==> config.mk <==
export PLATFORM = asap7
export DESIGN_NAME = data_receiver
export DESIGN_NICKNAME = d
export VERILOG_FILES = /design/src/rtl/data_receiver.sv
export SDC_FILE = /design/constraint.sdc
export NUM_CORES = 1
export LEC_CHECK = 0
export CORE_ASPECT_RATIO = 1.2
export CORE_MARGIN = 3
export CORE_UTILIZATION = 48
export CORNER = BC
export CTS_CLUSTER_SIZE = 25
export DETAILED_ROUTE_END_ITERATION = 8
export DONT_BUFFER_PORTS = 1
export GPL_TIMING_DRIVEN = 0
export PLACE_DENSITY_LB_ADDON = 0.12
export SLEW_MARGIN = 25
export SYNTH_ARGS = -nofsm -noshare
export SYNTH_HDL_FRONTEND = slang
export SYNTH_SLANG_ARGS = --single-unit
==> constraint.sdc <==
# times in ps, capacitances in fF
create_clock -name clk -period 620 [get_ports clk]
set_input_delay 31 -clock clk [delete_from_list [all_inputs] [get_ports clk]]
set_output_delay 31 -clock clk [all_outputs]
set_load 2 [all_outputs]
==> src/rtl/data_receiver.sv <==
`default_nettype none
// ============================================================================
// Module   : data_receiver
// Purpose  : Receives a framed serial word. transmission marks the frame,
//            clock is the serial bit clock and data the serial bit (MSB
//            first). All three lines are asynchronous and are synchronized
//            into clk before use. A frame of exactly WIDTH bits updates
//            out_data and pulses valid; any other length, or a stalled serial
//            clock, pulses error.
// Ports    : clk          - system clock, rising edge active
//            rst          - asynchronous active-low reset
//            transmission - frame-active line (async)
//            clock        - serial bit clock (async)
//            data         - serial data line (async)
//            out_data     - last correctly received word
//            valid        - one-cycle pulse when out_data updates
//            busy         - high while a frame is in progress
//            error        - one-cycle pulse when a frame is rejected
// Revision : 1.0 - initial release
// ============================================================================
module data_receiver #(
  parameter int WIDTH   = 64,
  parameter int TIMEOUT = 1024
) (
  input  logic             clk,
  input  logic             rst,
  input  logic             transmission,
  input  logic             clock,
  input  logic             data,
  output logic [WIDTH-1:0] out_data,
  output logic             valid,
  output logic             busy,
  output logic             error
);

  localparam int CW = $clog2(WIDTH + 2);
  localparam int TW = $clog2(TIMEOUT + 1);

  localparam logic [1:0] S_IDLE    = 2'd0;
  localparam logic [1:0] S_RECEIVE = 2'd1;
  localparam logic [1:0] S_DRAIN   = 2'd2;

  localparam logic [CW-1:0] C_CNT_FULL = CW'(WIDTH);
  localparam logic [CW-1:0] C_CNT_SAT  = CW'(WIDTH + 1);
  localparam logic [TW-1:0] C_TMO_LAST = TW'(TIMEOUT - 1);

  // Synchronizer chains plus one history flop for edge detection
  logic r_trans_s1, r_trans_s2, r_trans_d;
  logic r_sclk_s1,  r_sclk_s2,  r_sclk_d;
  logic r_data_s1,  r_data_s2;

  // Counts the first clk edges after reset release. Until the synchronizer
  // and history flops all hold real samples, a transmission line that was
  // already high would look like a rising edge, so edges are ignored.
  logic [1:0] r_warm;

  logic [1:0]       r_state;
  logic [WIDTH-1:0] r_shift;
  logic [CW-1:0]    r_bit_cnt;
  logic [TW-1:0]    r_timer;
  logic [WIDTH-1:0] r_out_data;
  logic             r_valid;
  logic             r_error;

  logic w_trans_rise;
  logic w_trans_fall;
  logic w_sclk_rise;

  assign w_trans_rise = (r_warm == 2'd3) &  r_trans_s2 & ~r_trans_d;
  assign w_trans_fall = (r_warm == 2'd3) & ~r_trans_s2 &  r_trans_d;
  assign w_sclk_rise  = r_sclk_s2 & ~r_sclk_d;

  always_ff @(posedge clk or negedge rst) begin
    if (!rst) begin
      r_trans_s1 <= 1'b0;
      r_trans_s2 <= 1'b0;
      r_trans_d  <= 1'b0;
      r_sclk_s1  <= 1'b0;
      r_sclk_s2  <= 1'b0;
      r_sclk_d   <= 1'b0;
      r_data_s1  <= 1'b0;
      r_data_s2  <= 1'b0;
      r_warm     <= 2'd0;
      r_state    <= S_IDLE;
      r_shift    <= '0;
      r_bit_cnt  <= '0;
      r_timer    <= '0;
      r_out_data <= '0;
      r_valid    <= 1'b0;
      r_error    <= 1'b0;
    end else begin
      r_trans_s1 <= transmission;
      r_trans_s2 <= r_trans_s1;
      r_trans_d  <= r_trans_s2;
      r_sclk_s1  <= clock;
      r_sclk_s2  <= r_sclk_s1;
      r_sclk_d   <= r_sclk_s2;
      r_data_s1  <= data;
      r_data_s2  <= r_data_s1;
      if (r_warm != 2'd3) begin
        r_warm <= r_warm + 2'd1;
      end

      r_valid <= 1'b0;
      r_error <= 1'b0;

      case (r_state)
        S_IDLE: begin
          // A serial edge coinciding with the frame start is dropped
          if (w_trans_rise) begin
            r_shift   <= '0;
            r_bit_cnt <= '0;
            r_timer   <= '0;
            r_state   <= S_RECEIVE;
          end
        end

        S_RECEIVE: begin
          // The frame end wins over a serial edge in the same cycle, so
          // that edge is never counted
          if (w_trans_fall) begin
            if (r_bit_cnt == C_CNT_FULL) begin
              r_out_data <= r_shift;
              r_valid    <= 1'b1;
            end else begin
              r_error <= 1'b1;
            end
            r_state <= S_IDLE;
          end else if (w_sclk_rise) begin
            r_shift <= {r_shift[WIDTH-2:0], r_data_s2};
            // Saturating one past full keeps "overlong" sticky
            if (r_bit_cnt != C_CNT_SAT) begin
              r_bit_cnt <= r_bit_cnt + CW'(1);
            end
            r_timer <= '0;
          end else if (r_timer == C_TMO_LAST) begin
            r_error <= 1'b1;
            r_state <= S_DRAIN;
          end else begin
            r_timer <= r_timer + TW'(1);
          end
        end

        S_DRAIN: begin
          if (w_trans_fall) begin
            r_state <= S_IDLE;
          end
        end

        default: begin
          r_state <= S_IDLE;
        end
      endcase
    end
  end

  assign out_data = r_out_data;
  assign valid    = r_valid;
  assign error    = r_error;
  assign busy     = (r_state != S_IDLE);

endmodule
`default_nettype wire

==> asap7_excerpts/config.mk <==
# Some lines of asap7/config.mk
# A value set with ?= is a default, which the design's own settings replace.
export DONT_USE_CELLS          = *x1p*_ASAP7* *xp*_ASAP7*
export DONT_USE_CELLS          += SDF* ICG*
export PLACE_DENSITY ?= 0.60
export MIN_ROUTING_LAYER       ?= M2
export MIN_CLK_ROUTING_LAYER   ?= M4
export MAX_ROUTING_LAYER       ?= M7
==> asap7_excerpts/tech.lef <==
# Some lines of asap7/lef/asap7_tech_1x_201209.lef
LAYER M1
  TYPE ROUTING ;
  DIRECTION VERTICAL ;
  PITCH 0.036 ;
  WIDTH 0.018 ;
END M1
LAYER M2
  TYPE ROUTING ;
  DIRECTION HORIZONTAL ;
  WIDTH 0.018 ;
  PITCH 0.045 0.036 ;
END M2
LAYER M3
  TYPE ROUTING ;
  DIRECTION VERTICAL ;
  PITCH 0.036 ;
  WIDTH 0.018 ;
END M3
LAYER M4
  TYPE ROUTING ;
  DIRECTION HORIZONTAL ;
  PITCH 0.048 ;
  WIDTH 0.024 ;
END M4
LAYER M5
  TYPE ROUTING ;
  DIRECTION VERTICAL ;
  PITCH 0.048 ;
  WIDTH 0.024 ;
END M5
LAYER M6
  TYPE ROUTING ;
  DIRECTION HORIZONTAL ;
  PITCH 0.064 ;
  WIDTH 0.032 ;
END M6
LAYER M7
  TYPE ROUTING ;
  DIRECTION VERTICAL ;
  PITCH 0.064 ;
  WIDTH 0.032 ;
  TYPE ROUTING ;
  DIRECTION VERTICAL ;
END M7
# Some lines of asap7/lef/asap7sc7p5t_28_R_1x_220121a.lef
SITE asap7sc7p5t
  CLASS CORE ;
  SIZE 0.054 BY 0.270 ;
END asap7sc7p5t
==> asap7_excerpts/setRC.tcl <==
# Some lines of asap7/setRC.tcl
# kohm/um and fF/um, for estimates until the routed wires are extracted.
set_layer_rc -layer M2 -resistance 4.62311E-02 -capacitance 1.84542E-01
set_layer_rc -layer M3 -resistance 3.63251E-02 -capacitance 1.53955E-01
set_layer_rc -layer M4 -resistance 2.03083E-02 -capacitance 1.89434E-01
set_layer_rc -layer M5 -resistance 1.93005E-02 -capacitance 1.71593E-01
set_layer_rc -layer M6 -resistance 1.18619E-02 -capacitance 1.76146E-01
set_layer_rc -layer M7 -resistance 1.25311E-02 -capacitance 1.47030E-01
set_wire_rc -signal -resistance 3.23151E-02 -capacitance 1.73323E-01
set_wire_rc -clock -resistance 5.13971E-02 -capacitance 1.44549E-01
==> asap7_excerpts/cells.lib <==
/* Parts of the Liberty data used for synthesis and timing (excerpt, values as in the source).
   Cells: for some kinds of gate, the type with the most instances after synthesis. It also covers
   part of the worst setup path after synthesis. Some of that path's arcs have their delay table,
   with only the index points near the path's slews and loads. Of an arc's conditions, only those
   that set its delay on the path are kept. Further tables are examples, with their first few index
   points only. Units and nominal conditions, the same in each file, are given once. Everything else
   is left out. */
/* asap7/lib/NLDM/asap7sc7p5t_AO_RVT_FF_nldm_211120.lib.gz */
library (asap7sc7p5t_AO_RVT_FF_nldm_211120) {
  delay_model : table_lookup;
  capacitive_load_unit (1,ff);
  leakage_power_unit : "1pW";
  time_unit : "1ps";
  voltage_unit : "1V";
  nom_temperature : 0;
  nom_voltage : 0.77;
  operating_conditions (PVT_0P77V_0C) {
    process : 1;
    temperature : 0;
    voltage : 0.77;
  }
  lu_table_template (delay_template_7x7_x1) {
    variable_1 : input_net_transition;
    variable_2 : total_output_net_capacitance;
  }
  cell (AO32x1_ASAP7_75t_R) {
    area : 0.11664;
    pin (Y) {
      direction : output;
      function : "(A1 * A2 * A3) + (B1 * B2)";
      max_capacitance : 46.08;
      timing () {
        related_pin : "A2";
        timing_sense : positive_unate;
        timing_type : combinational;
        when : "(A1 * A3 * B1 * !B2)";
        cell_fall (delay_template_7x7_x1) {
          index_1 ("5, 10, 20");
          index_2 ("0.72, 1.44");
          values ( \
            "20.2424, 22.6815", \
            "21.3967, 23.839", \
            "23.6934, 26.1286" \
          );
        }
      }
    }
    pin (A1) {
      direction : input;
      capacitance : 0.555933;
    }
    pin (A2) {
      direction : input;
      capacitance : 0.469737;
    }
    pin (A3) {
      direction : input;
      capacitance : 0.517448;
    }
    pin (B1) {
      direction : input;
      capacitance : 0.485909;
    }
    pin (B2) {
      direction : input;
      capacitance : 0.443089;
    }
  }
}
/* asap7/lib/NLDM/asap7sc7p5t_INVBUF_RVT_FF_nldm_220122.lib.gz */
library (asap7sc7p5t_INVBUF_RVT_FF_nldm_211120) {
  lu_table_template (delay_template_7x7_x1) {
    variable_1 : input_net_transition;
    variable_2 : total_output_net_capacitance;
  }
  cell (BUFx12f_ASAP7_75t_R) {
    area : 0.26244;
    pin (Y) {
      direction : output;
      function : "A";
      max_capacitance : 368.64;
      timing () {
        related_pin : "A";
        timing_sense : positive_unate;
        timing_type : combinational;
        cell_fall (delay_template_7x7_x1) {
          index_1 ("10, 20");
          index_2 ("5.76, 11.52");
          values ( \
            "13.8548, 15.603", \
            "16.8647, 18.6264" \
          );
        }
      }
    }
    pin (A) {
      direction : input;
      capacitance : 2.60175;
    }
  }
  cell (INVx1_ASAP7_75t_R) {
    area : 0.04374;
    leakage_power () {
      value : 32.6162;
    }
    pin (Y) {
      direction : output;
      function : "!A";
      max_capacitance : 46.08;
    }
    pin (A) {
      direction : input;
      capacitance : 0.683716;
    }
  }
}
/* asap7/lib/NLDM/asap7sc7p5t_SIMPLE_RVT_FF_nldm_211120.lib.gz */
library (asap7sc7p5t_SIMPLE_RVT_FF_nldm_250407) {
  lu_table_template (delay_template_7x7) {
    variable_1 : input_net_transition;
    variable_2 : total_output_net_capacitance;
  }
  power_lut_template (power_template_7x7) {
    variable_1 : input_transition_time;
    variable_2 : total_output_net_capacitance;
  }
  cell (NOR3x2_ASAP7_75t_R) {
    area : 0.2916;
    pin (Y) {
      direction : output;
      function : "(!A * !B * !C)";
      max_capacitance : 92.16;
      timing () {
        related_pin : "A";
        timing_sense : negative_unate;
        timing_type : combinational;
        cell_rise (delay_template_7x7) {
          index_1 ("5, 10, 20");
          index_2 ("2.88, 5.76, 11.52");
          values ( \
            "8.81304, 12.7202, 20.3401", \
            "10.1758, 14.1009, 21.7628", \
            "12.5256, 16.9854, 24.6814" \
          );
        }
      }
    }
    pin (A) {
      direction : input;
      capacitance : 2.90047;
    }
    pin (B) {
      direction : input;
      capacitance : 2.83544;
    }
    pin (C) {
      direction : input;
      capacitance : 2.63188;
    }
  }
  cell (OR3x1_ASAP7_75t_R) {
    area : 0.08748;
    cell_leakage_power : 72.8067;
    leakage_power () {
      value : 72.8067;
    }
    pin (Y) {
      direction : output;
      function : "(A) + (B) + (C)";
      max_capacitance : 46.08;
      internal_power () {
        related_pin : "C";
        rise_power (power_template_7x7) {
          index_1 ("5, 10, 20");
          index_2 ("0.72, 1.44, 2.88");
          values ( \
            "0.327337, 0.338049, 0.346841", \
            "0.319188, 0.327706, 0.337795", \
            "0.311544, 0.319161, 0.328549" \
          );
        }
      }
    }
    pin (A) {
      direction : input;
      capacitance : 0.653695;
    }
    pin (B) {
      direction : input;
      capacitance : 0.613187;
    }
    pin (C) {
      direction : input;
      capacitance : 0.646268;
    }
  }
  cell (OR4x2_ASAP7_75t_R) {
    area : 0.11664;
    pin (Y) {
      direction : output;
      function : "(A) + (B) + (C) + (D)";
      max_capacitance : 92.16;
      timing () {
        related_pin : "A";
        timing_sense : positive_unate;
        timing_type : combinational;
        cell_fall (delay_template_7x7) {
          index_1 ("20, 40, 80");
          index_2 ("1.44, 2.88, 5.76, 11.52");
          values ( \
            "31.5545, 34.8224, 40.0703, 48.6542", \
            "37.1811, 40.4556, 45.665, 54.2559", \
            "45.9979, 49.3401, 54.6352, 63.3856" \
          );
        }
      }
    }
    pin (A) {
      direction : input;
      capacitance : 0.656953;
    }
    pin (B) {
      direction : input;
      capacitance : 0.61397;
    }
    pin (C) {
      direction : input;
      capacitance : 0.611683;
    }
    pin (D) {
      direction : input;
      capacitance : 0.629715;
    }
  }
}
/* asap7/lib/NLDM/asap7sc7p5t_SEQ_RVT_FF_nldm_220123.lib */
library (asap7sc7p5t_SEQ_RVT_FF_nldm_220123) {
  power_lut_template (passive_power_template_7x1) {
    variable_1 : input_transition_time;
  }
  cell (DFFASRHQNx1_ASAP7_75t_R) {
    area : 0.37908;
    leakage_power () {
      value : 190.671;
    }
    pin (QN) {
      direction : output;
      function : "IQN";
      max_capacitance : 46.08;
    }
    pin (CLK) {
      direction : input;
      capacitance : 0.503152;
      internal_power () {
        when : "(!D * !RESETN * !SETN * !QN)";
        rise_power (passive_power_template_7x1) {
          index_1 ("5, 10, 20");
          values ( \
            "0.3345, 0.32966, 0.324972" \
          );
        }
      }
    }
    pin (D) {
      direction : input;
      capacitance : 0.623429;
    }
    pin (RESETN) {
      direction : input;
      capacitance : 0.802909;
    }
    pin (SETN) {
      direction : input;
      capacitance : 1.16446;
    }
    ff (IQN,IQNN) {
      clear : "!SETN";
      clocked_on : "CLK";
      next_state : "!D";
      preset : "!RESETN";
    }
  }
}
---- Cells and area after synthesis, for the excerpt's cell types ----
cells by type
  cell              number  area (um2)
  DFFASRHQNx1       160     60.653
  INVx1             93      4.068
  OR3x1             76      6.648
  AO32x1            8       0.933
  NOR3x2            1       0.292
  BUFx12f           1       0.262
  OR4x2             1       0.117
  other types (23)  313     30.895
  all cells         653     103.868

---- Worst setup path after synthesis, arc by arc ----
OpenSTA, ideal clock, no wires.
start of the path
  kind .................................... flip-flop to flip-flop
  clock arrival at the launching flip-flop .. 0.0 ps
arcs
  cell         arc        transitions   input transition (ps)  load (fF)  cell delay (ps)
  DFFASRHQNx1  CLK -> QN  rise -> fall  0.0                    4.39       50.3
  OR4x2        A -> Y     fall -> fall  34.0                   4.26       41.3
  OR4x1        D -> Y     fall -> fall  19.7                   1.33       30.2
  BUFx6f       A -> Y     fall -> fall  13.3                   7.51       16.8
  NOR3x2       A -> Y     fall -> rise  9.9                    7.17       15.9
  NOR2x2       A -> Y     rise -> fall  28.8                   3.53       15.7
  BUFx12f      A -> Y     fall -> fall  17.7                   9.52       17.3
  AO32x1       A2 -> Y    fall -> fall  8.6                    0.62       20.7
end of the path
  data arrival time ....................... 208.2 ps
  required time ........................... 614.3 ps
  path slack .............................. 406.0 ps

==> impl_metrics.py <==
metrics = {
    "run_status": {
        "outcome": "finished clean",
    },
    "yosys": {
        "synth.cells.most_frequent": "DFFASRHQNx1, INVx1, OR3x1",
        "yosys.cell_count.top_type": "DFFASRHQNx1",
        "netlist-cell-type-count": 30,
        "syn_area_um2": 104,
        "ys.warnings.count": 1,
        "asyncSetResetFlopFracSynth_pct": 100,
        "post-synth-top-area-fraction_pct": 58.4,
        "netlist_top_cells_area": "DFFASRHQNx1, OAI21x1, OA21x2, OR3x1, NAND2x1",
        "synthesis.area_per_instance_um2": 0.159,
        "synthesized_instance_count": 653,
        "dominantRegCellSynth": "DFFASRHQNx1",
        "ys_seq_area_share_pct": 58.4,
        "ys_seq_elements": 160,
        "yosysTopAreaCell": "DFFASRHQNx1",
    },
    "power_and_ir_drop": {
        "ir_drop_mv": 2.18,
        "report.power.total_mw": 0.671,
        "power_density_nw_per_um2": 5540,
        "leakage_nw": 57.0,
    },
    "routing": {
        "vias_per_cell": 6.45,
        "total_drc_errors_in_the_routed_layout": 0,
        "number_of_vias_after_detailed_routing": 6318,
        "finalWirelength_mm": 1.90,
        "dr.pass1.iters": 3,
        "number_of_drc_markers_in_iteration_0": 154,
        "antenna_left": 0,
        "avgRoutedWirePerCell_um": 1.94,
    },
    "setup_path": {
        "cp.required_ps": 669,
        "path_depth_of_the_worst_reg2reg_path": 7,
        "r2r-end": "r_shift[50]",
        "endpoint_kind": "flip-flop",
        "worst_r2r_startpoint": "r_warm[1]",
        "regToRegSetupSlack_ps": 383,
        "cp_max_fo": 10,
        "worstSetupStartpointType": "flip-flop",
        "arrival_ps": 287,
        "critPathKind": "flip-flop to flip-flop",
    },
    "floorplanning": {
        "die_height_um": 22.1,
        "core_region_area_um2": 210,
        "die-area_um2": 430,
        "initial_core_util_pct": 49.5,
        "ios": 72,
        "dieWidth_um": 19.4,
        "placementRows": 58,
    },
    "cells_and_area": {
        "antenna_cells_inserted": 0,
        "design.final.nets": 856,
        "synthToLayoutAreaGrowth_pct": 16.7,
        "share_of_final_layout_standard_cells_stronger_than_drive_strength_1_pct": 21.2,
    },
    "timing": {
        "transition_time_at_the_pin_with_the_least_slew_margin_ps": 201,
        "final.period_utilization_pct": 38.3,
        "finalCriticalPeriod_ps": 237,
        "slew_viol_final": 0,
        "clock.fmax_ghz": 4.21,
        "finClkSkew_ps": 6.58,
        "fin_tns_setup_ps": 0,
        "hold_viol": 0,
        "timing.max_slew.rel_slack_pct": 37.1,
        "grt_setup_unrepaired": "no",
        "setup_viol_count_final": 0,
    },
    "global_routing": {
        "first_global_vias": 5993,
        "global_route.usage.total_pct": 5.38,
        "grt_first_pass_wirelength_mm": 3.05,
        "grt-ovfl-total": 0,
        "largest_net_degree_at_the_start_of_global_routing": 161,
    },
    "clock_network": {
        "clock-sinks": 160,
        "root_buffer": "BUFx4",
        "cts_setup_buffers": 0,
        "cts.path.max_buffers": 2,
        "clock_tree.htree_level_count": 4,
        "clock_tree_from_tritoncts": "built",
        "later_pin_clock_latency_in_the_skew_report_ps": 65,
        "cts_made_buffers": 17,
        "cts_hold_repair.buffers": 15,
        "path_clk_slew_ps": 15,
    },
    "placed_design": {
        "hpwl_mm": 1.34,
        "io_buffer_count": 0,
        "gpl.final_weighted_congestion": 0.524,
    },
    "worst_hold_path": {
        "min-delay-path-class": "input port to async pin",
    },
    "job": {
        "cap_violations": 0,
    },
}
## cell type report
cell class,count,area [um2]
Clock inverter,12,1.39
Sequential cell,160,60.7
Timing Repair Buffer,20,1.81
Multi-Input combinational cell,357,35.8
Clock buffer,20,3.85
Tie cell,160,7.00
Fill cell,1063,88.5
Tap cell,116,3.38
Inverter,93,4.07
Buffer,42,3.35
## worst max-delay path, stage by stage, from the launching register on
cell	delay [ps]
DFFASRHQNx1	56
OR3x1	26
AO21x1	22
AO21x1	32
BUFx3	27
BUFx3	22
OR3x1	25
OAI21x1	7
## flip-flops by register name, summed over array words and instances (netlist names)
name / count
r_warm: 2
r_shift: 64
out_data: 64
r_sclk_d: 1
r_sclk_s2: 1
r_trans_s1: 1
r_bit_cnt: 7
r_state: 2
r_sclk_s1: 1
valid: 1
r_data_s2: 1
r_trans_s2: 1
error: 1
r_trans_d: 1
r_data_s1: 1
r_timer: 11
## metrics by stage
step	worst slack [ps]	cells	hold WS [ps]	util, %	area [um2]
after global routing	376	980	7.20	57.8	121
after global placement	387	928	21.1	54.5	114
final	383	980	3.99	57.8	121
after detailed placement	386	928	21.1	54.5	114
after CTS	383	975	0.619	57.5	121
after floorplan	406	812	14.1	-	111
## logic make-up after synthesis
family / Yosys count / share of synthesized area (%)
AO/OA/AOI/OAI: 169 / 18.0
buffers and inverters: 135 / 7.14
flip-flops: 160 / 58.4
other: 1 / 0.0421
AND/OR/NAND/NOR: 188 / 16.4
## worst max path at each step
stage,slack [ps],from,endpoint,cells past startpoint
finish,383,r_warm[1],r_shift[50],7
global route,376,r_timer[0],r_timer[4],7
CTS,383,r_state[0],r_shift[50],8
detailed placement,386,r_state[0],r_shift[50],8
global placement,387,r_state[0],r_shift[49],8
floorplan,406,r_timer[0],r_timer[2],7
## layout by cell type (no fill, tap or decap), types with 2 or more instances in the layout
master and count:
BUFx10 16, AO21x1 12, BUFx8 2, AND5x1 2
OR3x1 76, NOR2x1 5, INVx1 93, NAND2x1 73
OAI22x1 3, AND4x1 4, DFFASRHQNx1 160, OA21x2 69
BUFx3 2, INVx5 5, AND2x2 9, INVx4 6
BUFx2 57, OR4x1 7, AOI21x1 4, TIEHIx1 160
OA211x2 2, OAI21x1 68, AO32x1 8, AND3x1 4
AO211x2 2, OR2x2 3
## power by group
group | switching [mW] | internal, mW
Sequential | 0.00730 | 0.230
Combinational | 0.0581 | 0.0251
Clock | 0.164 | 0.186
Total | 0.230 | 0.442
## layer usage
metal	GRT usage, %	wire length, um
M7	0	0
M2	11.5	707
M6	0	0
M3	11.3	971
M4	2.11	170
M5	1.37	47
Note: power is estimated with default switching activity, not from simulation.
